==> src/rtl/branch_resolve_unit.sv <==
// Two-stage branch/jump resolution unit: E1 captures operands, E2 registers the resolved result.
// Define BRU_STATS_EN to add the branch and mispredict handshake counters.
module branch_resolve_unit #(
  parameter int ADDR_WIDTH    = 32,
  parameter int DATA_WIDTH    = 32,
  parameter int IMM_WIDTH     = 13,
  parameter int ROB_IDX_WIDTH = 5,
  parameter int PREG_WIDTH    = 6
) (
  input  logic                     clk,
  input  logic                     rst_n,
  input  logic                     in_valid,
  output logic                     in_ready,
  input  logic [ADDR_WIDTH-1:0]    in_pc,
  input  logic [DATA_WIDTH-1:0]    in_rs1,
  input  logic [DATA_WIDTH-1:0]    in_rs2,
  input  logic [IMM_WIDTH-1:0]     in_imm,
  input  logic [6:0]               in_opcode,
  input  logic [2:0]               in_funct3,
  input  logic                     in_pred_taken,
  input  logic [ADDR_WIDTH-1:0]    in_pred_target,
  input  logic [ROB_IDX_WIDTH-1:0] in_rob_idx,
  input  logic [PREG_WIDTH-1:0]    in_prd,
  output logic                     out_valid,
  input  logic                     out_ready,
  output logic [ROB_IDX_WIDTH-1:0] out_rob_idx,
  output logic [PREG_WIDTH-1:0]    out_prd,
  output logic                     out_link_we,
  output logic [DATA_WIDTH-1:0]    out_link_data,
  output logic                     out_taken,
  output logic                     out_mispredict,
  output logic                     redirect_valid,
  output logic [ADDR_WIDTH-1:0]    redirect_pc,
  input  logic                     flush
`ifdef BRU_STATS_EN
  ,
  output logic [31:0]              stat_branches,
  output logic [31:0]              stat_mispredicts
`endif
);

  localparam logic [6:0] OP_BRANCH = 7'b1100011;
  localparam logic [6:0] OP_JAL    = 7'b1101111;
  localparam logic [6:0] OP_JALR   = 7'b1100111;

  logic                     e1_valid;
  logic [ADDR_WIDTH-1:0]    e1_pc;
  logic [DATA_WIDTH-1:0]    e1_rs1;
  logic [DATA_WIDTH-1:0]    e1_rs2;
  logic [ADDR_WIDTH-1:0]    e1_imm;
  logic [6:0]               e1_opcode;
  logic [2:0]               e1_funct3;
  logic                     e1_pred_taken;
  logic [ADDR_WIDTH-1:0]    e1_pred_target;
  logic [ROB_IDX_WIDTH-1:0] e1_rob_idx;
  logic [PREG_WIDTH-1:0]    e1_prd;

  logic [ADDR_WIDTH-1:0]    e2_cpc;

  logic                     is_br;
  logic                     is_jal;
  logic                     is_jalr;
  logic                     cond;
  logic                     taken;
  logic                     mispredict;
  logic [ADDR_WIDTH-1:0]    pc_plus4;
  logic [ADDR_WIDTH-1:0]    jalr_sum;
  logic [ADDR_WIDTH-1:0]    target;
  logic [ADDR_WIDTH-1:0]    cpc;
  logic                     handshake;
  logic                     e2_adv;

  assign handshake = out_valid && out_ready;
  assign e2_adv    = !out_valid || out_ready;
  assign in_ready  = !flush && (!e1_valid || e2_adv);

  always_comb begin
    is_br      = (e1_opcode == OP_BRANCH);
    is_jal     = (e1_opcode == OP_JAL);
    is_jalr    = (e1_opcode == OP_JALR);
    cond       = 1'b0;
    case (e1_funct3)
      3'b000:  cond = (e1_rs1 == e1_rs2);
      3'b001:  cond = (e1_rs1 != e1_rs2);
      3'b100:  cond = ($signed(e1_rs1) <  $signed(e1_rs2));
      3'b101:  cond = ($signed(e1_rs1) >= $signed(e1_rs2));
      3'b110:  cond = (e1_rs1 <  e1_rs2);
      3'b111:  cond = (e1_rs1 >= e1_rs2);
      default: cond = 1'b0;
    endcase
    pc_plus4   = e1_pc + ADDR_WIDTH'(4);
    jalr_sum   = ADDR_WIDTH'(e1_rs1) + e1_imm;
    target     = is_jalr ? {jalr_sum[ADDR_WIDTH-1:1], 1'b0} : (e1_pc + e1_imm);
    taken      = is_br ? cond : (is_jal || is_jalr);
    // Unrecognised opcodes never mispredict, whatever the front end guessed.
    mispredict = (is_br || is_jal || is_jalr) &&
                 ((taken != e1_pred_taken) || (taken && (target != e1_pred_target)));
    cpc        = taken ? target : pc_plus4;
  end

  always_ff @(posedge clk or negedge rst_n) begin
    if (!rst_n) begin
      e1_valid       <= 1'b0;
      e1_pc          <= '0;
      e1_rs1         <= '0;
      e1_rs2         <= '0;
      e1_imm         <= '0;
      e1_opcode      <= '0;
      e1_funct3      <= '0;
      e1_pred_taken  <= 1'b0;
      e1_pred_target <= '0;
      e1_rob_idx     <= '0;
      e1_prd         <= '0;
    end else if (flush) begin
      e1_valid <= 1'b0;
    end else if (in_ready) begin
      e1_valid <= in_valid;
      if (in_valid) begin
        e1_pc          <= in_pc;
        e1_rs1         <= in_rs1;
        e1_rs2         <= in_rs2;
        e1_imm         <= {{(ADDR_WIDTH-IMM_WIDTH){in_imm[IMM_WIDTH-1]}}, in_imm};
        e1_opcode      <= in_opcode;
        e1_funct3      <= in_funct3;
        e1_pred_taken  <= in_pred_taken;
        e1_pred_target <= in_pred_target;
        e1_rob_idx     <= in_rob_idx;
        e1_prd         <= in_prd;
      end
    end
  end

  // E2 only reloads when empty or draining, so a stalled result stays put.
  always_ff @(posedge clk or negedge rst_n) begin
    if (!rst_n) begin
      out_valid      <= 1'b0;
      out_rob_idx    <= '0;
      out_prd        <= '0;
      out_link_we    <= 1'b0;
      out_link_data  <= '0;
      out_taken      <= 1'b0;
      out_mispredict <= 1'b0;
      e2_cpc         <= '0;
      redirect_valid <= 1'b0;
      redirect_pc    <= '0;
    end else if (flush) begin
      out_valid      <= 1'b0;
      redirect_valid <= 1'b0;
    end else begin
      redirect_valid <= handshake && out_mispredict;
      if (handshake && out_mispredict)
        redirect_pc <= e2_cpc;
      if (e2_adv) begin
        out_valid <= e1_valid;
        if (e1_valid) begin
          out_rob_idx    <= e1_rob_idx;
          out_prd        <= e1_prd;
          out_link_we    <= is_jal || is_jalr;
          out_link_data  <= DATA_WIDTH'(pc_plus4);
          out_taken      <= taken;
          out_mispredict <= mispredict;
          e2_cpc         <= cpc;
        end
      end
    end
  end

`ifdef BRU_STATS_EN
  always_ff @(posedge clk or negedge rst_n) begin
    if (!rst_n) begin
      stat_branches    <= '0;
      stat_mispredicts <= '0;
    end else if (handshake && !flush) begin
      stat_branches <= stat_branches + 32'd1;
      if (out_mispredict)
        stat_mispredicts <= stat_mispredicts + 32'd1;
    end
  end
`endif

endmodule

==> config.mk <==
export PLATFORM = asap7
export DESIGN_NAME = branch_resolve_unit
export DESIGN_NICKNAME = d
export VERILOG_FILES = /design/src/rtl/branch_resolve_unit.sv
export SDC_FILE = /design/constraint.sdc
export NUM_CORES = 1
export LEC_CHECK = 0
export ABC_AREA = 1
export BUFFER_PORTS_ARGS = -buffer_cell BUFx2_ASAP7_75t_R
export CAP_MARGIN = 5
export CORE_MARGIN = 1
export CORE_UTILIZATION = 40
export CORNER = WC
export CTS_CLUSTER_SIZE = 14
export DETAILED_ROUTE_END_ITERATION = 8
export GPL_TIMING_DRIVEN = 0
export HOLD_SLACK_MARGIN = 3.0
export PLACE_DENSITY = 0.63
export SLEW_MARGIN = 25
export SYNTH_ARGS = -nofsm -noshare
export SYNTH_HDL_FRONTEND = slang
export SYNTH_SLANG_ARGS = --single-unit
export TNS_END_PERCENT = 5
==> constraint.sdc <==
# times in ps, capacitances in fF
create_clock -name clk -period 710 [get_ports clk]
set_input_delay 142 -clock clk [delete_from_list [all_inputs] [get_ports clk]]
set_output_delay 142 -clock clk [all_outputs]
set_load 1 [all_outputs]
==> asap7_excerpts/config.mk <==
# Excerpt of asap7/config.mk
# The design's config.mk overrides what is set with ?=.
export DONT_USE_CELLS          = *x1p*_ASAP7* *xp*_ASAP7*
export DONT_USE_CELLS          += SDF* ICG*
export PLACE_DENSITY ?= 0.60
export MIN_ROUTING_LAYER       ?= M2
export MIN_CLK_ROUTING_LAYER   ?= M4
export MAX_ROUTING_LAYER       ?= M7
==> asap7_excerpts/tech.lef <==
# Excerpt of asap7/lef/asap7_tech_1x_201209.lef
LAYER M1
  TYPE ROUTING ;
  DIRECTION VERTICAL ;
  PITCH 0.036 ;
  WIDTH 0.018 ;
END M1
LAYER M2
  TYPE ROUTING ;
  DIRECTION HORIZONTAL ;
  WIDTH 0.018 ;
  PITCH 0.045 0.036 ;
END M2
LAYER M3
  TYPE ROUTING ;
  DIRECTION VERTICAL ;
  PITCH 0.036 ;
  WIDTH 0.018 ;
END M3
LAYER M4
  TYPE ROUTING ;
  DIRECTION HORIZONTAL ;
  PITCH 0.048 ;
  WIDTH 0.024 ;
END M4
LAYER M5
  TYPE ROUTING ;
  DIRECTION VERTICAL ;
  PITCH 0.048 ;
  WIDTH 0.024 ;
END M5
LAYER M6
  TYPE ROUTING ;
  DIRECTION HORIZONTAL ;
  PITCH 0.064 ;
  WIDTH 0.032 ;
END M6
LAYER M7
  TYPE ROUTING ;
  DIRECTION VERTICAL ;
  PITCH 0.064 ;
  WIDTH 0.032 ;
  TYPE ROUTING ;
  DIRECTION VERTICAL ;
END M7
# Excerpt of asap7/lef/asap7sc7p5t_28_R_1x_220121a.lef
SITE asap7sc7p5t
  CLASS CORE ;
  SIZE 0.054 BY 0.270 ;
END asap7sc7p5t
==> asap7_excerpts/setRC.tcl <==
# Excerpt of asap7/setRC.tcl
# kohm/um and fF/um, for estimates until the routed wires are extracted.
set_layer_rc -layer M2 -resistance 4.62311E-02 -capacitance 1.84542E-01
set_layer_rc -layer M3 -resistance 3.63251E-02 -capacitance 1.53955E-01
set_layer_rc -layer M4 -resistance 2.03083E-02 -capacitance 1.89434E-01
set_layer_rc -layer M5 -resistance 1.93005E-02 -capacitance 1.71593E-01
set_layer_rc -layer M6 -resistance 1.18619E-02 -capacitance 1.76146E-01
set_layer_rc -layer M7 -resistance 1.25311E-02 -capacitance 1.47030E-01
set_wire_rc -signal -resistance 3.23151E-02 -capacitance 1.73323E-01
set_wire_rc -clock -resistance 5.13971E-02 -capacitance 1.44549E-01
==> asap7_excerpts/cells.lib <==
/* An excerpt, not the whole library; the values are those that the flow read. Cells: for some kinds
   of gate, the type with the most total area after synthesis of the first run. It also covers part
   of the worst setup path after synthesis of the first run. Delay tables are given for some arcs of
   that path. The other tables are samples, cut to their first index points. Units and nominal
   conditions, the same in each file, are given once. Everything else is left out. */
/* asap7/lib/NLDM/asap7sc7p5t_INVBUF_RVT_SS_nldm_220122.lib.gz */
library (asap7sc7p5t_INVBUF_RVT_SS_nldm_211120) {
  delay_model : table_lookup;
  capacitive_load_unit (1,ff);
  leakage_power_unit : "1pW";
  time_unit : "1ps";
  voltage_unit : "1V";
  nom_temperature : 100;
  nom_voltage : 0.63;
  operating_conditions (PVT_0P63V_100C) {
    process : 1;
    temperature : 100;
    voltage : 0.63;
  }
  lu_table_template (delay_template_7x7_x1) {
    variable_1 : input_net_transition;
    variable_2 : total_output_net_capacitance;
  }
  cell (INVx1_ASAP7_75t_R) {
    area : 0.04374;
    pin (Y) {
      direction : output;
      function : "!A";
      max_capacitance : 46.08;
      timing () {
        related_pin : "A";
        timing_sense : negative_unate;
        timing_type : combinational;
        cell_fall (delay_template_7x7_x1) {
          index_1 ("5, 10, 20, 40, 80, 160, 320");
          index_2 ("0.72, 1.44, 2.88, 5.76, 11.52, 23.04, 46.08");
          values ( \
            "8.10077, 11.6397, 18.61, 32.5206, 60.4052, 116.053, 227.272", \
            "10.0385, 13.475, 20.5114, 34.4091, 62.2385, 117.783, 229.035", \
            "13.3213, 17.2632, 24.2587, 38.2193, 66.037, 121.527, 232.688", \
            "17.9629, 23.5335, 31.9242, 45.8725, 73.6283, 129.002, 240.03", \
            "24.2246, 32.2549, 44.0278, 61.344, 89.3587, 144.255, 254.776", \
            "32.7812, 43.8698, 60.0924, 84.6722, 119.795, 176.055, 286.655", \
            "43.8774, 59.4999, 82.2933, 116.631, 166.354, 236.966, 349.355" \
          );
        }
      }
    }
    pin (A) {
      direction : input;
      capacitance : 0.578766;
    }
  }
}
/* asap7/lib/NLDM/asap7sc7p5t_SEQ_RVT_SS_nldm_220123.lib */
library (asap7sc7p5t_SEQ_RVT_SS_nldm_220123) {
  lu_table_template (delay_template_7x7) {
    variable_1 : input_net_transition;
    variable_2 : total_output_net_capacitance;
  }
  power_lut_template (passive_power_template_7x1) {
    variable_1 : input_transition_time;
  }
  cell (DFFASRHQNx1_ASAP7_75t_R) {
    area : 0.37908;
    leakage_power () {
      value : 4004.39;
    }
    pin (QN) {
      direction : output;
      function : "IQN";
      max_capacitance : 46.08;
      timing () {
        related_pin : "CLK";
        timing_sense : non_unate;
        timing_type : rising_edge;
        cell_rise (delay_template_7x7) {
          index_1 ("5, 10, 20, 40, 80, 160, 320");
          index_2 ("0.72, 1.44, 2.88, 5.76, 11.52, 23.04, 46.08");
          values ( \
            "75.4111, 83.5419, 97.0244, 119.339, 158.132, 232.379, 380.235", \
            "77.2531, 85.3986, 98.8772, 121.191, 159.987, 234.236, 382.081", \
            "80.9714, 89.1247, 102.605, 124.919, 163.711, 237.961, 385.814", \
            "87.9139, 96.0466, 109.524, 131.846, 170.7, 245.036, 392.446", \
            "98.813, 106.946, 120.426, 142.748, 181.592, 255.913, 403.476", \
            "114.235, 122.371, 135.837, 158.144, 196.988, 271.286, 418.959", \
            "135.732, 143.872, 157.338, 179.663, 218.5, 292.651, 440.443" \
          );
        }
      }
    }
    pin (CLK) {
      direction : input;
      capacitance : 0.433982;
      internal_power () {
        when : "(!D * !RESETN * !SETN * !QN)";
        rise_power (passive_power_template_7x1) {
          index_1 ("5, 10, 20");
          values ( \
            "0.212268, 0.210696, 0.208206" \
          );
        }
      }
    }
    pin (D) {
      direction : input;
      capacitance : 0.527811;
    }
    pin (RESETN) {
      direction : input;
      capacitance : 0.704025;
    }
    pin (SETN) {
      direction : input;
      capacitance : 1.02641;
    }
    ff (IQN,IQNN) {
      clear : "!SETN";
      clocked_on : "CLK";
      next_state : "!D";
      preset : "!RESETN";
    }
  }
}
/* asap7/lib/NLDM/asap7sc7p5t_SIMPLE_RVT_SS_nldm_211120.lib.gz */
library (asap7sc7p5t_SIMPLE_RVT_SS_nldm_211120) {
  cell (NAND2x1_ASAP7_75t_R) {
    area : 0.08748;
    leakage_power () {
      value : 1019.9;
    }
    pin (Y) {
      direction : output;
      function : "(!A) + (!B)";
      max_capacitance : 46.08;
    }
    pin (A) {
      direction : input;
      capacitance : 0.924899;
    }
    pin (B) {
      direction : input;
      capacitance : 0.924444;
    }
  }
  cell (NOR2x1_ASAP7_75t_R) {
    area : 0.08748;
    leakage_power () {
      value : 1352.53;
    }
    pin (Y) {
      direction : output;
      function : "(!A * !B)";
      max_capacitance : 46.08;
    }
    pin (A) {
      direction : input;
      capacitance : 0.940205;
    }
    pin (B) {
      direction : input;
      capacitance : 0.955654;
    }
  }
}
Word-level counts from Yosys, hierarchy flattened
Index checks and enable logic that the tools add are counted.

word-level totals
  register bits after elaboration = 276
  latch bits = 0
  bits in writable memories = 0
  memory bits (read-only) = 0
  bits of input ports = 168
  output and inout bits = 81
  word-level logic and storage cells = 70
  memories = 0

cells by class
  $add $sub $neg = 3
  multiply operators = 0
  div/mod/pow operators = 0
  magnitude comparators = 4
  eq/ne operators = 12
  shift-type cells = 0
  mux-type cells = 9
  bitwise logic cells = 1
  reduce and logical (&&, ||, !) cells = 20

operator list
  operator                 count
  $add A32 B32 Y32         2
  $ge A32 B32 Y1           2
  $lt A32 B32 Y1           2
  $mux W32                 2
  $ne A32 B32 Y1           2
  $add A32 B3 Y32 const B  1
  $eq A32 B32 Y1           1
  $eq A7 B7 Y1 const B     3
  $eq A3 B3 Y1 const B     4
  $logic_or A1 B1 Y1       6
  $mux W1                  6
  $pmux W1 S6              1
  $reduce_and A3 Y1        2
  $logic_and A1 B1 Y1      5
  $reduce_bool A2 Y1       2
  $eq A3 B1 Y1 const B     1
  $logic_not A1 Y1         3
  $logic_not A3 Y1         1
  $reduce_and A2 Y1        1
  $ne A1 B1 Y1             1
  $not A1 Y1               1

Logic depth before layout (Yosys ltp)
Gate-level depths: netlist of the first run.

  depth after elaboration = 6
  mapped depth = 20
  mapped depth without buffers = 19

Worst setup path before layout of the first run
OpenSTA, ideal clock, no wires.

  path type = register to register
  start point = reg e1_imm[1]
  end point = reg out_mispredict
  library setup time = 36.7 ps
  data arrival time = 675.9 ps
  data required time = 673.3 ps
  slack = -2.6 ps
  stages on the path, launching flop included = 19
  buffers on the path = 1
  period minus slack after synthesis = 712.6 ps
  cell sequence = DFFASRHQNx1 BUFx2 INVx1 FAx1 INVx1 NAND2x1 AOI21x1 NAND3x1 NAND2x1 AND2x2 INVx2 AOI21x1 OAI21x1 AOI21x1 OAI21x1 NOR2x1 NAND2x1 NOR3x1 OAI21x1

on the way
  longest elaborated chain between the ends = 6
  elaborated cells on any way between the ends = 7
  those cells by class = add/sub: 2; eq/ne: 1; mux: 1; reduce/logical: 3

RTL lines
  item                                        RTL line  text
  start, declared                             50        logic [ADDR_WIDTH-1:0] e1_imm;
  start signal, assigned                      122       e1_imm <= {{(ADDR_WIDTH-IMM_WIDTH){in_imm[IMM_WIDTH-1]}}, in_imm};
  $add A32 B32 Y32, on equally long branches  93, 92
  $mux W32 (*)                                93        target = is_jalr ? {jalr_sum[ADDR_WIDTH-1:1], 1'b0} : (e1_pc + e1_imm);
  $ne A32 B32 Y1 (*)                          97        ((taken != e1_pred_taken) || (taken && (target != e1_pred_target)));
  $logic_and A1 B1 Y1 (*)                     97
  $logic_or A1 B1 Y1 (*)                      97
  $logic_and A1 B1 Y1 (*)                     96        mispredict = (is_br || is_jal || is_jalr) &&
  end signal, assigned                        161       out_mispredict <= mispredict;
  end, declared                               31        output logic out_mispredict,

Every way passes the cells marked *; elsewhere a longest branch is shown, timed or not.
A chain may end at the register's enable or synchronous reset.

Worst setup path in the final report of the first run
  start point = reg e1_imm[0]
  end point = reg out_mispredict

Same word-level chain as after synthesis.

Cells and area after synthesis of the first run, for the excerpt's cell types
instances and area
  cell type                      count  area (um2)
  DFFASRHQNx1                    276    104.626
  NOR2x1                         446    39.016
  NAND2x1                        286    25.019
  INVx1                          395    17.277
  types not in the excerpt (36)  1281   144.619
  all cells                      2684   330.558

Cell delays on the worst setup path before layout of the first run
OpenSTA, ideal clock, no wires.

launch
  path type = register to register
  clock arrival at the launching flip-flop = 0.0 ps

arcs
  cell type    pins       transitions   slew at the input (ps)  fanout  output load (fF)  cell delay (ps)  arrival at the output (ps)
  DFFASRHQNx1  CLK to QN  rise to rise  0.0                     1       0.51              71.2             71.2
  BUFx2        A to Y     rise to rise  26.5                    7       6.07              48.1             119.2
  INVx1        A to Y     rise to fall  48.5                    2       3.68              38.6             157.8
  FAx1         B to CON   fall to rise  45.6                    4       3.78              82.8             240.6
  INVx1        A to Y     rise to fall  137.6                   5       4.07              64.9             305.5
  NAND2x1      A to Y     fall to rise  71.6                    1       0.89              36.2             341.7
  AOI21x1      A2 to Y    rise to fall  38.4                    3       3.12              30.3             372.0
  NAND3x1      A to Y     fall to rise  45.6                    2       1.95              36.4             408.4
  NAND2x1      A to Y     rise to fall  50.2                    4       2.87              31.7             440.1
  AND2x2       B to Y     fall to fall  36.4                    3       3.41              45.7             485.8
  INVx2        A to Y     fall to rise  24.9                    2       2.04              17.9             503.6
  AOI21x1      A1 to Y    rise to fall  21.1                    1       1.02              17.6             521.2
  OAI21x1      A1 to Y    fall to rise  22.0                    2       1.81              27.2             548.5
  AOI21x1      A2 to Y    rise to fall  39.2                    1       1.02              20.1             568.5
  OAI21x1      A1 to Y    fall to rise  25.7                    1       0.91              22.4             590.9
  NOR2x1       A to Y     rise to fall  28.1                    1       0.92              21.1             612.0
  NAND2x1      B to Y     fall to rise  20.7                    1       1.11              20.4             632.4
  NOR3x1       C to Y     rise to fall  27.5                    1       0.87              24.7             657.1
  OAI21x1      A2 to Y    fall to rise  25.8                    1       0.53              18.8             675.9

end of the path
  data arrival time = 675.9 ps
  data required time = 673.3 ps
  slack = -2.6 ps

==> qor_table.md, run 1 <==
| Stage | Item | Value |
|---|---|---|
| die | Placeable core region | 820.7 sq um |
| run | Max_cap viols | 0 |
| timing | Maximum achievable frequency | 1333 MHz |
| critical path | Crit path max fanout | 5 |
| timing | Fin. Hold Viols | 0 |
| die | Number of placed I/O pins | 249 |
| logic synthesis | Avg Cell Area, Syn | 0.1232 sq um |
| logic synthesis | Portion of synthesized cell area occupied by the leading cell type | 0.3165 |
| route | Via count | 24520 |
| clock network | CTS root buffer | BUFx8_ASAP7_75t_R |
| layout | Non-Filler Cell Area, Final | 385.5 sq um |
| logic synthesis | Synthesized-area fraction occupied by adder cells | 0.005999 |
| clock network | CTS buffer count | 23 |
| critical path | Required @ worst endpoint | 809 ps |
| critical path | Setup CP Type | flop to flop |
| placed design | Area after detailed placement | 370.7 sq um |
| power and ir drop | Switch Pwr | 653.1 uW |
| clock network | CTS clock-pin slew for the worst setup and hold paths | 20 ps |
| grt | Global-route usage over all layers | 0.1103 |
| outcome | Violated checks | setup timing |
| outcome | Result of the run | finished with violations |
| power and ir drop | Tot Pwr | 1533 uW |
| route | DRC violations left | 0 |
| grt | Wire length of the first global-routing pass | 12720 um |
| timing | Number of setup violations in the final report | 15 |
| route | First-iteration detailed-routing DRC count | 343 |
| route | Vias per cell | 6.867 |
| clock network | Max Root-Sink Buffers | 3 |
| die | Area enclosed by the die boundary | 945.4 sq um |
| logic synthesis | Top cells by instance count after synthesis | NOR2x1_ASAP7_75t_R, INVx1_ASAP7_75t_R, NAND2x1_ASAP7_75t_R |
| grt | Pin count of the biggest net entering global routing | 57 |
| grt | Congestion Overflow GR | 0 |
| timing | Clock period minus final worst setup slack | 750.1 ps |
| power and ir drop | Areal power density over the cells | 3977 nW/um^2 |
| logic synthesis | Post-synth cell types | 40 |
| timing | Clk_skew | 18.29 ps |
| worst hold path | Type of the most critical hold path | input pin to flop |
| logic synthesis | Post-synthesis sequential element count | 276 |
| logic synthesis | Most area-hungry cell type in the Yosys netlist | DFFASRHQNx1_ASAP7_75t_R |
| clock network | Clock sink count | 276 |
| logic synthesis | Combinational family with the most area after synthesis | simple AND/OR/NAND/NOR gates |
| timing | Number of pins with negative max-slew slack in the final report | 0 |
| critical path | Library cell contributing the largest single delay on the critical path | DFFASRHQNx1_ASAP7_75t_R |
| critical path | Crit path cell chain | BUFx3 -> NOR2x2 -> FAx1 -> INVx1 -> NAND2x1 -> AOI21x1 -> AOI21x1 -> OAI21x1 -> AOI21x1 -> OR2x2 -> NAND2x1 -> NAND2x2 -> XNOR2x1 -> NOR2x1 -> NAND3x1 -> NOR3x1 -> OAI21x1 |
| layout | Utilization after layout | 0.4697 |
| timing | Setup total negative slack | -294.9 ps |
| power and ir drop | Gate power share | 0.531 |
| logic synthesis | Fraction of the mapped netlist area in simple logic gates | 0.2668 |
| power and ir drop | Part of the power in the clock network | 0.196 |
| layout | Fraction of final layout cells with drive strength greater than 1 | 0.2576 |
| grt | Number of global-route vias before repair | 21890 |
| logic synthesis | Synth async-reset ratio | 1.000 |
| logic synthesis | Most frequent cell after synthesis | NOR2x1_ASAP7_75t_R |
| clock network | Maximum level of the CTS H-tree | 1 |
| placed design | Routability-driven placement congestion ratio | 0.6167 |
| route | DR pass1 iterations | 3 |
| placed design | Port-buffer cells | 248 |
| layout | Number of nets in the layout | 3474 |
| critical path | Endpoint class of the critical path | flop |
| die | # rows | 106 |
| power and ir drop | Internal power summed over all cells | 876.2 uW |
| route | WL final | 8735 um |
| logic synthesis | Fraction of the mapped netlist area in compound gates | 0.2490 |
| power and ir drop | Leakage power summed over all cells | 3.730 uW |
| layout | P&R area growth vs syn | 16.62% |
| power and ir drop | Switching share of power | 0.4260 |
| clock network | Clock tree from TritonCTS | built |
| route | Routed wire length per instance | 2.447 um |
| logic synthesis | Sequential cell area fraction in the yosys report | 0.3165 |
| logic synthesis | Post-Synthesis Cell Area | 330.6 sq um |
| timing | Transition time of the tightest slew-check pin | 134.2 ps |
| critical path | Gate family responsible for the most delay along the worst path | simple AND/OR/NAND/NOR gates |
| die | Initial core utilization | 0.4028 |
| timing | Min setup slack post-route | -40.13 ps |
| critical path | Kind of launch point of the worst setup path | flop |
| layout | Number of inserted diodes | 0 |
| clock network | Worst skew pair latency | 143 ps |
| critical path | Largest stage delay on the critical path | 79 ps |
| power and ir drop | Register share of total power | 0.272 |
| logic synthesis | Synthesis warning total | 1 |
| placed design | DP HPWL | 7301 um |
| logic synthesis | Post-Synthesis Cells | 2684 |
| logic synthesis | Xor/xnor share of the synthesized area | 0.07401 |
| critical path | Dominant cell type by count on the critical path | AOI21x1_ASAP7_75t_R |
| power and ir drop | Worst voltage drop across the vdd grid | 2057 uV |
| route | Antenna-violating nets left | 0 |
| logic synthesis | Primary FF master, synth | DFFASRHQNx1_ASAP7_75t_R |
| die | Die height | 30.75 um |
| die | Width of the die | 30.75 um |
| timing | Worst relative slew slack | 0.5807 |
| logic synthesis | Leading post-synthesis cells by cell area | DFFASRHQNx1_ASAP7_75t_R, NOR2x1_ASAP7_75t_R, NAND2x1_ASAP7_75t_R |
| timing | Setup repair after global routing missed its margin | true |
| critical path | Crit path buffers/inverters | 2 |
| timing | Post-route clock period utilization | 1.057 |
| critical path | Arrival @ worst endpoint | 849 ps |
cell usage in the layout, fill, tap and decap left out, drive strengths merged, types with 2 or more instances in the layout:
cell type / instances
AND2: 54
AND3: 35
AND4: 4
AO21: 260
AOI21: 199
AOI211: 3
AOI22: 15
BUF: 470
DFFASRHQN: 276
FA: 2
INV: 409
MAJ: 12
NAND2: 298
NAND3: 40
NOR2: 454
NOR3: 25
OA21: 79
OA22: 3
OAI21: 191
OAI22: 18
OR2: 17
OR3: 8
TIEHI: 276
XNOR2: 71
XOR2: 81
area by class of cell:
class	instances	area, sq um
fill	4681	435.2
clock inverter	2	0.5103
tie	276	12.07
tap	266	7.757
clock buffer	23	6.940
timing repair buffer	320	25.57
sequential	276	104.6
multi-input combinational	1872	198.3
buffer	127	11.50
inverter	408	18.21
worst register-to-register path, stage by stage, from the launching register on:
cell and delay (ps):
DFFASRHQNx1_ASAP7_75t_R 79, BUFx3_ASAP7_75t_R 44, NOR2x2_ASAP7_75t_R 33, FAx1_ASAP7_75t_R 60
INVx1_ASAP7_75t_R 36, NAND2x1_ASAP7_75t_R 28, AOI21x1_ASAP7_75t_R 36, AOI21x1_ASAP7_75t_R 55
OAI21x1_ASAP7_75t_R 43, AOI21x1_ASAP7_75t_R 37, OR2x2_ASAP7_75t_R 39, NAND2x1_ASAP7_75t_R 17
NAND2x2_ASAP7_75t_R 32, XNOR2x1_ASAP7_75t_R 40, NOR2x1_ASAP7_75t_R 28, NAND3x1_ASAP7_75t_R 28
NOR3x1_ASAP7_75t_R 42, OAI21x1_ASAP7_75t_R 36
logic make-up (layout without fill, tap and decap cells):
family | count (synthesis) | count (layout)
AND/OR/NAND/NOR | 936 | 936
AO/OA/AOI/OAI | 770 | 770
buffers and inverters | 535 | 880
flip-flops | 276 | 276
XOR/XNOR | 152 | 152
adder cells (fa/ha/maj) | 14 | 14
other | 1 | 276
per-stage QoR:
stage	std cells	setup WS, ps	hold WS [ps]
detailed placement	3478	-144.0	87.06
global route	3570	-55.32	22.99
finish	3570	-40.13	29.52
global placement	3473	-380.4	86.39
CTS	3559	-24.73	4.093
floorplan	2959	4.142	83.11
worst paths after layout:
check / startpoint / end / slack (ps) / depth (start not counted)
setup / recovery: e1_imm[0] / out_mispredict / -40 / 17
hold / removal: in_pc[0] / e1_pc[0] / 30 / 2
setup reg to reg: e1_imm[0] / out_mispredict / -40 / 17
hold reg to reg: e2_cpc[22] / e2_cpc[22] / 86 / 1
max in group asynchronous: rst_n / redirect_pc[17] / 457 / 4
min in group asynchronous: rst_n / e1_rs2[4] / 32 / 2
state kept, by name, indices dropped and copies added (netlist names), 3 cells and up:
signal,count
e1_funct3,3
e1_imm,13
e1_opcode,7
e1_pc,32
e1_prd,6
e1_pred_target,32
e1_rob_idx,5
e1_rs1,32
e1_rs2,32
e2_cpc,32
out_link_data,32
out_prd,6
out_rob_idx,5
redirect_pc,32
timing repair:
action,in CTS,in global routing
endpoints found under the hold margin,0,1
pin swaps,43,19
gates cloned,1,0
endpoints found under the setup margin,34,35
setup buffers,55,11
gates resized for setup,42,20
hold buffers,0,1
routing by layer:
layer  vias up  wire [um]  part of all wire  global-route usage
M1        9405          -                 -                   -
M2       13740       3461              0.40              0.2680
M7           -          0                 0                   0
M3        1186       4178              0.48              0.2243
M5           2        285             0.033             0.02018
M4         182        809             0.093             0.02487
M6           0          0                 0                   0
power groups by stage:
| stage | Combinational, uW | Clock (uW) | Sequential (uW) |
|---|---|---|---|
| 2_1_floorplan | 656 | 0 | 416 |
| 3_3_place_gp | 774 | 0 | 427 |
| 3_5_place_dp | 781 | 0 | 425 |
| 4_1_cts | 808 | 306 | 418 |
| 5_1_grt | 854 | 318 | 422 |
| 6_report | 814 | 301 | 418 |
(Power assumes the default switching activity.)
==> inputs of run 2 (changes only) <==
Settings changed: TNS_END_PERCENT 5 to unset.
==> qor_table.md, run 2 (synthesized netlist as in run 1, its figures left out) <==
| Stage | Item | Value | vs previous |
|---|---|---|---|
| critical path | Required @ worst endpoint | 802 ps | was 809 ps |
| worst hold path | Count of cells along the worst hold path | 2 | unchanged |
| die | Area enclosed by the die boundary | 945.4 sq um | unchanged |
| layout | Commonest non-fill, non-tap cell in the layout | NOR2x1_ASAP7_75t_R | unchanged |
| route | DR pass1 iterations | 3 | unchanged |
| clock network | CTS clock-pin slew for the worst setup and hold paths | 20 ps | about the same |
| critical path | Crit path buffers/inverters | 1 | was 2 |
| clock network | Clock sink count | 276 | unchanged |
| timing | Fin. Hold Viols | 0 | unchanged |
| route | First-iteration detailed-routing DRC count | 369 | was 343 |
| placed design | Routability-driven placement congestion ratio | 0.6167 | unchanged |
| critical path | Setup CP Type | flop to flop | unchanged |
| grt | Pin count of the biggest net entering global routing | 57 | unchanged |
| critical path | Reg2Reg Launch Point | e1_pc[0] | was e1_imm[0] |
| critical path | Setup slack, reg-to-reg | -42 ps | was -40 ps |
| critical path | Largest stage delay on the critical path | 107 ps | was 79 ps |
| timing | Transition time of the tightest slew-check pin | 137.5 ps | was 134.2 ps |
| die | Number of placed I/O pins | 249 | unchanged |
| critical path | Dominant cell type by count on the critical path | AOI21x1_ASAP7_75t_R | unchanged |
| placed design | DP HPWL | 7301 um | unchanged |
| outcome | Result of the run | finished with violations | unchanged |
| timing | Clk_skew | 18.66 ps | was 18.29 ps |
| die | Initial core utilization | 0.4028 | unchanged |
| timing | Setup total negative slack | -428.2 ps | was -294.9 ps |
| grt | Global-route usage over all layers | 0.1104 | was 0.1103 |
| timing | Number of setup violations in the final report | 25 | was 15 |
| power and ir drop | Leakage power summed over all cells | 3.803 uW | was 3.730 uW |
| power and ir drop | Worst voltage drop across the vdd grid | 2060 uV | was 2057 uV |
| critical path | Library cell contributing the largest single delay on the critical path | DFFASRHQNx1_ASAP7_75t_R | unchanged |
| timing | Number of pins with negative max-slew slack in the final report | 0 | unchanged |
| route | WL final | 8786 um | was 8735 um |
| die | Die height | 30.75 um | unchanged |
| worst hold path | Min-Delay Startpoint | in_pc[0] | unchanged |
| critical path | Worst reg2reg path depth | 16 | was 17 |
| route | Vias per cell | 6.853 | was 6.867 |
| layout | Fraction of final layout cells with drive strength greater than 1 | 0.2616 | was 0.2576 |
| critical path | Crit path max fanout | 4 | was 5 |
| clock network | CTS root buffer | BUFx8_ASAP7_75t_R | unchanged |
| layout | P&R area growth vs syn | 17.33% | was 16.62% |
| clock network | Clock tree from TritonCTS | built | unchanged |
| clock network | CTS buffer count | 23 | unchanged |
| critical path | Crit path cell chain | NOR2x2 -> FAx1 -> INVx1 -> NAND2x1 -> AOI21x1 -> AOI21x1 -> OAI21x1 -> AOI21x1 -> OR2x2 -> NAND2x1 -> NAND2x2 -> XNOR2x1 -> NOR2x1 -> NAND3x1 -> NOR3x1 -> OAI21x1 | was BUFx3 -> NOR2x2 -> FAx1 -> INVx1 -> NAND2x1 -> AOI21x1 -> AOI21x1 -> OAI21x1 -> AOI21x1 -> OR2x2 -> NAND2x1 -> NAND2x2 -> XNOR2x1 -> NOR2x1 -> NAND3x1 -> NOR3x1 -> OAI21x1 |
| layout | Commonest cells after routing, fill and taps aside | NOR2x1_ASAP7_75t_R, BUFx2_ASAP7_75t_R, INVx1_ASAP7_75t_R | was NOR2x1_ASAP7_75t_R, INVx1_ASAP7_75t_R, BUFx2_ASAP7_75t_R |
| timing | Clock period minus final worst setup slack | 752.0 ps | was 750.1 ps |
| route | DRC violations left | 0 | unchanged |
| timing | Setup repair after global routing missed its margin | true | unchanged |
| grt | Congestion Overflow GR | 0 | unchanged |
| die | Width of the die | 30.75 um | unchanged |
| critical path | Destination of the worst register-to-register timing path | out_mispredict | unchanged |
| worst hold path | Type of the most critical hold path | input pin to flop | unchanged |
| timing | Min setup slack post-route | -41.97 ps | was -40.13 ps |
| placed design | Port-buffer cells | 248 | unchanged |
| critical path | Endpoint class of the critical path | flop | unchanged |
| timing | Post-route clock period utilization | 1.059 | was 1.057 |
| die | Placeable core region | 820.7 sq um | unchanged |
| route | Routed wire length per instance | 2.451 um | was 2.447 um |
| worst hold path | Hold Crit Endpoint | e1_pc[0] | unchanged |
| layout | Number of inserted diodes | 0 | unchanged |
| power and ir drop | Areal power density over the cells | 3961 nW/um^2 | was 3977 nW/um^2 |
| timing | Worst relative slew slack | 0.5703 | was 0.5807 |
| clock network | Maximum level of the CTS H-tree | 1 | unchanged |
| grt | Number of global-route vias before repair | 21890 | about the same |
| critical path | Arrival @ worst endpoint | 844 ps | was 849 ps |
| timing | Maximum achievable frequency | 1330 MHz | was 1333 MHz |
| power and ir drop | Tot Pwr | 1536 uW | was 1533 uW |
| die | # rows | 106 | unchanged |
| route | Via count | 24560 | was 24520 |
| critical path | Gate family responsible for the most delay along the worst path | simple AND/OR/NAND/NOR gates | unchanged |
| critical path | Kind of launch point of the worst setup path | flop | unchanged |
| grt | Wire length of the first global-routing pass | 12720 um | about the same |
| route | Antenna-violating nets left | 0 | unchanged |
| run | Max_cap viols | 0 | unchanged |
| clock network | Max Root-Sink Buffers | 3 | unchanged |
| layout | Fillcell total | 4685 | was 4681 |
| clock network | Worst skew pair latency | 143 ps | about the same |
| layout | Number of nets in the layout | 3488 | was 3474 |
| outcome | Violated checks | setup timing | unchanged |
## run 2: changes by cell type in the layout (fill, tap and decap cells not counted), sizes merged
cell | before | now
BUF | 470 | 484
## run 2: how the worst max path moves through the flow
| stage | startpoint | endpoint | slack (ps) | depth (start not counted) |
|---|---|---|---|---|
| 2_1_floorplan | e1_imm[1] | out_mispredict | 4 | 18 |
| 3_3_place_gp | rst_n | redirect_pc[20] | -380 | 1 |
| 3_5_place_dp | e1_imm[1] | out_mispredict | -144 | 18 |
| 4_1_cts | e1_imm[12] | out_mispredict | -25 | 20 |
| 5_1_grt | e1_imm[12] | out_mispredict | -55 | 17 |
| 6_report | e1_pc[0] | out_mispredict | -42 | 16 |
## run 2: area by class of cell
cell class | count | area [sq um] | area share
Clock inverter | 2 | 0.5103 | 0.001316
Tap cell | 266 | 7.757 | 0.02000
Multi-Input combinational cell | 1872 | 198.6 | 0.5121
Timing Repair Buffer | 334 | 27.37 | 0.07056
Tie cell | 276 | 12.07 | 0.03113
Buffer | 127 | 11.74 | 0.03026
Sequential cell | 276 | 104.6 | 0.2698
Clock buffer | 23 | 6.940 | 0.01789
Inverter | 408 | 18.23 | 0.04699
## run 2: where the power goes
part / switching, uW / internal, uW / leakage (uW)
sequential: 46.7 / 371 / 0.635
combinational: 473 / 341 / 3.01
clock: 135 / 166 / 0.158
## run 2: stage by stage
| stage | std cells | cell area [sq um] | utilization | hold WS, ps | worst slack (ps) |
|---|---|---|---|---|---|
| after detailed placement | 3478 | 370.7 | 0.4517 | 87.06 | -144.0 |
| after global placement | 3473 | 368.4 | 0.4489 | 86.39 | -380.4 |
| final | 3584 | 387.8 | 0.4726 | 29.42 | -41.97 |
| after floorplan | 2959 | 342.6 | - | 83.11 | 4.142 |
| after global routing | 3584 | 387.8 | 0.4726 | 22.96 | -55.32 |
| after CTS | 3559 | 383.9 | 0.4678 | 4.093 | -24.73 |
## run 2: per-layer routing
metal  wire, um  global-route usage  up-vias
M1            -                   -     9434
M2         3470              0.2681    13770
M3         4234              0.2243     1183
M4          796             0.02487      175
M5          284             0.02018        2
M6            0                   0        0
M7            0                   0        -
## run 2: repair_timing
item                       CTS  global route
cloned                       1             2
setup endpoints to repair   34            35
resized for setup           43            49
setup buffers               55            23
hold endpoints to repair     0             1
hold buffers                 0             1
pin swaps                   44            26
==> inputs of run 3 (changes only) <==
Settings changed: ABC_AREA 1 to unset.
==> qor_table.md, run 3 <==
| Stage | Item | Value | vs previous |
|---|---|---|---|
| timing | Clk_skew | 16.84 ps | was 18.66 ps |
| critical path | Gate family responsible for the most delay along the worst path | simple AND/OR/NAND/NOR gates | unchanged |
| run | Max_cap viols | 0 | unchanged |
| logic synthesis | Top cells by instance count after synthesis | DFFASRHQNx1_ASAP7_75t_R, AO21x1_ASAP7_75t_R, NOR2x1_ASAP7_75t_R | was NOR2x1_ASAP7_75t_R, INVx1_ASAP7_75t_R, NAND2x1_ASAP7_75t_R |
| logic synthesis | Avg Cell Area, Syn | 0.1332 sq um | was 0.1232 sq um |
| timing | Clock period minus final worst setup slack | 846.5 ps | was 752.0 ps |
| clock network | CTS buffer count | 23 | unchanged |
| grt | Number of global-route vias before repair | 22420 | was 21890 |
| logic synthesis | Post-synth cell types | 41 | was 40 |
| logic synthesis | Most frequent cell after synthesis | DFFASRHQNx1_ASAP7_75t_R | was NOR2x1_ASAP7_75t_R |
| grt | Global-route usage over all layers | 0.1207 | was 0.1104 |
| critical path | Dominant cell type by count on the critical path | OR5x1_ASAP7_75t_R | was AOI21x1_ASAP7_75t_R |
| logic synthesis | Post-Synthesis Cell Area | 306.4 sq um | was 330.6 sq um |
| critical path | Arrival @ worst endpoint | 967 ps | was 844 ps |
| route | Vias per cell | 7.901 | was 6.853 |
| power and ir drop | Switch Pwr | 508.9 uW | was 654.2 uW |
| outcome | Violated checks | setup timing | unchanged |
| logic synthesis | Sequential cell area fraction in the yosys report | 0.3415 | was 0.3165 |
| route | Antenna-violating nets left | 0 | unchanged |
| die | Number of placed I/O pins | 249 | unchanged |
| placed design | Port-buffer cells | 248 | unchanged |
| clock network | CTS clock-pin slew for the worst setup and hold paths | 22 ps | was 20 ps |
| power and ir drop | Gate power share | 0.488 | was 0.532 |
| clock network | Max Root-Sink Buffers | 3 | unchanged |
| layout | Total area of multi-input combinational cells | 181.7 sq um | was 198.6 sq um |
| clock network | Clock sink count | 276 | unchanged |
| layout | Number of inserted diodes | 0 | unchanged |
| placed design | Routability-driven placement congestion ratio | 0.6077 | was 0.6167 |
| die | Placeable core region | 761.4 sq um | was 820.7 sq um |
| timing | Number of pins with negative max-slew slack in the final report | 0 | unchanged |
| logic synthesis | Primary FF master, synth | DFFASRHQNx1_ASAP7_75t_R | unchanged |
| layout | Fraction of final layout cells with drive strength greater than 1 | 0.3864 | was 0.2616 |
| logic synthesis | Most area-hungry cell type in the Yosys netlist | DFFASRHQNx1_ASAP7_75t_R | unchanged |
| clock network | CTS root buffer | BUFx8_ASAP7_75t_R | unchanged |
| worst hold path | Type of the most critical hold path | input pin to flop | unchanged |
| logic synthesis | Synth async-reset ratio | 1.000 | unchanged |
| outcome | Result of the run | finished with violations | unchanged |
| clock network | Worst skew pair latency | 142 ps | was 143 ps |
| layout | Commonest non-fill, non-tap cell in the layout | BUFx2_ASAP7_75t_R | was NOR2x1_ASAP7_75t_R |
| power and ir drop | Internal power summed over all cells | 868.3 uW | was 878.1 uW |
| logic synthesis | Post-synthesis sequential element count | 276 | unchanged |
| route | Routed wl M3 | 4387 um | was 4234 um |
| route | Routed length on M2 | 3379 um | was 3470 um |
| grt | Pin count of the biggest net entering global routing | 59 | was 57 |
| timing | Worst relative slew slack | 0.5806 | was 0.5703 |
| power and ir drop | Areal power density over the cells | 3750 nW/um^2 | was 3961 nW/um^2 |
| power and ir drop | Leakage power summed over all cells | 3.745 uW | was 3.803 uW |
| layout | Commonest cells after routing, fill and taps aside | BUFx2_ASAP7_75t_R, DFFASRHQNx1_ASAP7_75t_R, TIEHIx1_ASAP7_75t_R | was NOR2x1_ASAP7_75t_R, BUFx2_ASAP7_75t_R, INVx1_ASAP7_75t_R |
| timing | Maximum achievable frequency | 1181 MHz | was 1330 MHz |
| clock network | Clock tree from TritonCTS | built | unchanged |
| logic synthesis | Post-Synthesis Cells | 2300 | was 2684 |
| die | # rows | 102 | was 106 |
| die | Area enclosed by the die boundary | 880.6 sq um | was 945.4 sq um |
| timing | Setup repair after global routing missed its margin | true | unchanged |
| grt | Congestion Overflow GR | 0 | unchanged |
| power and ir drop | Part of the power in the clock network | 0.218 | was 0.196 |
| die | Width of the die | 29.68 um | was 30.75 um |
| logic synthesis | Leading post-synthesis cells by cell area | DFFASRHQNx1_ASAP7_75t_R, AO21x1_ASAP7_75t_R, XNOR2x2_ASAP7_75t_R | was DFFASRHQNx1_ASAP7_75t_R, NOR2x1_ASAP7_75t_R, NAND2x1_ASAP7_75t_R |
| critical path | Crit path buffers/inverters | 2 | was 1 |
| critical path | Largest stage delay on the critical path | 101 ps | was 107 ps |
| grt | Wire length of the first global-routing pass | 13330 um | was 12720 um |
| route | Wire length on M4 | 1112 um | was 796 um |
| layout | Area taken by flip-flops and latches | 104.6 sq um | unchanged |
| power and ir drop | Switching share of power | 0.3685 | was 0.4259 |
| critical path | Crit path cell chain | BUFx6f -> NOR2x2 -> FAx1 -> INVx1 -> AND3x1 -> OR4x1 -> OR5x1 -> OR5x1 -> OR4x1 -> OR5x1 -> OR5x1 -> OR5x1 -> OA21x2 | was NOR2x2 -> FAx1 -> INVx1 -> NAND2x1 -> AOI21x1 -> AOI21x1 -> OAI21x1 -> AOI21x1 -> OR2x2 -> NAND2x1 -> NAND2x2 -> XNOR2x1 -> NOR2x1 -> NAND3x1 -> NOR3x1 -> OAI21x1 |
| logic synthesis | Portion of synthesized cell area occupied by the leading cell type | 0.3415 | was 0.3165 |
| placed design | DP HPWL | 7235 um | was 7301 um |
| power and ir drop | Worst voltage drop across the vdd grid | 1994 uV | was 2060 uV |
| route | Routed wire length per instance | 2.843 um | was 2.451 um |
| layout | Number of nets in the layout | 3141 | was 3488 |
| critical path | Required @ worst endpoint | 830 ps | was 802 ps |
| critical path | Crit path max fanout | 4 | unchanged |
| power and ir drop | Register share of total power | 0.294 | was 0.272 |
| layout | P&R area growth vs syn | 20.21% | was 17.33% |
| timing | Transition time of the tightest slew-check pin | 134.2 ps | was 137.5 ps |
| die | Die height | 29.68 um | was 30.75 um |
| timing | Fin. Hold Viols | 0 | unchanged |
| timing | Number of setup violations in the final report | 41 | was 25 |
| layout | Utilization after layout | 0.4837 | was 0.4726 |
| route | Via count | 25500 | was 24560 |
| route | First-iteration detailed-routing DRC count | 575 | was 369 |
| timing | Setup total negative slack | -2005 ps | was -428.2 ps |
| die | Initial core utilization | 0.4024 | was 0.4028 |
| placed design | # placed instances | 3084 | was 3478 |
| layout | Fillcell total | 4024 | was 4685 |
| timing | Min setup slack post-route | -136.5 ps | was -41.97 ps |
| clock network | Maximum level of the CTS H-tree | 1 | unchanged |
| critical path | Library cell contributing the largest single delay on the critical path | FAx1_ASAP7_75t_R | was DFFASRHQNx1_ASAP7_75t_R |
| critical path | Kind of launch point of the worst setup path | flop | unchanged |
| route | WL final | 9174 um | was 8786 um |
| route | DR pass1 iterations | 4 | was 3 |
| layout | Final std cells w/o fill | 3227 | was 3584 |
| timing | Final worst hold slack | 19.98 ps | was 29.42 ps |
| timing | Post-route clock period utilization | 1.192 | was 1.059 |
| route | DRC violations left | 0 | unchanged |
| logic synthesis | Synthesis warning total | 1 | unchanged |
| critical path | Setup CP Type | flop to flop | unchanged |
| critical path | Endpoint class of the critical path | flop | unchanged |
==> run 3: cell types whose count changed after synthesis, moves of 60 or more <==
cell	previous run	this run
INVx1_ASAP7_75t_R	395	183
BUFx2_ASAP7_75t_R	100	184
AOI21x1_ASAP7_75t_R	199	25
OR4x1_ASAP7_75t_R	1	67
OAI21x1_ASAP7_75t_R	191	25
NOR2x1_ASAP7_75t_R	446	204
AND4x1_ASAP7_75t_R	4	65
AND2x2_ASAP7_75t_R	53	113
OR3x1_ASAP7_75t_R	8	82
NAND2x1_ASAP7_75t_R	286	139
==> run 3: timing repair <==
| item | in CTS | in global routing |
|---|---|---|
| setup endpoints to repair | 45 | 44 |
| endpoints found under the hold margin | 2 | 0 |
| gates cloned | 3 | 0 |
| pin swaps | 57 | 34 |
| hold buffers | 1 | 0 |
| setup buffers | 99 | 20 |
| gates resized for setup | 147 | 22 |
==> run 3: cells by family after synthesis <==
logic type / synth area share
xor+xnor: 0.09270
fa+ha+maj: 0.005615
buf+inv: 0.06991
compound gates: 0.2179
other cells: 0.0001428
flops: 0.3415
simple gates: 0.2722
==> run 3: path summary, 6_finish.rpt <==
check | from | endpoint | slack (ps) | cells after the start
min | flush | e1_valid | 20 | 2
max reg2reg | e1_imm[0] | out_mispredict | -137 | 13
min reg2reg | e2_cpc[23] | e2_cpc[23] | 92 | 1
max in group asynchronous | rst_n | out_link_data[31] | 396 | 5
max | e1_imm[0] | out_mispredict | -137 | 13
min in group asynchronous | rst_n | e1_rs1[1] | 30 | 2
==> run 3: final cells by class <==
type / instances / area share
multi-input combinational: 1656 / 0.4933
sequential: 276 / 0.2841
timing repair buffer: 375 / 0.08286
buffer: 180 / 0.04410
tie: 276 / 0.03278
inverter: 183 / 0.02241
tap: 256 / 0.02027
clock buffer: 23 / 0.01884
clock inverter: 2 / 0.001386
==> run 3: through the flow <==
step	total power [uW]	setup WS, ps	cell area, sq um
after floorplan	907.2	-181.9	319.1
after global placement	1025	-353.6	344.7
after detailed placement	1032	-253.0	347.0
after CTS	1370	-141.8	366.5
after global routing	1424	-147.2	368.3
final	1381	-136.5	368.3
==> run 3: routing by layer <==
layer | part of all wire | global-route usage | vias up
M1 | - | - | 9055
M2 | 0.37 | 0.2876 | 14250
M3 | 0.48 | 0.2445 | 1967
M4 | 0.12 | 0.03288 | 223
M5 | 0.032 | 0.02439 | 0
M6 | 0 | 0 | 0
M7 | 0 | 0 | -
==> run 3: power groups by stage <==
stage | Combinational, uW | Clock [uW] | Sequential [uW]
2_1_floorplan | 505 | 0 | 403
3_3_place_gp | 610 | 0 | 414
3_5_place_dp | 620 | 0 | 412
4_1_cts | 661 | 304 | 405
5_1_grt | 700 | 316 | 409
6_report | 675 | 301 | 405
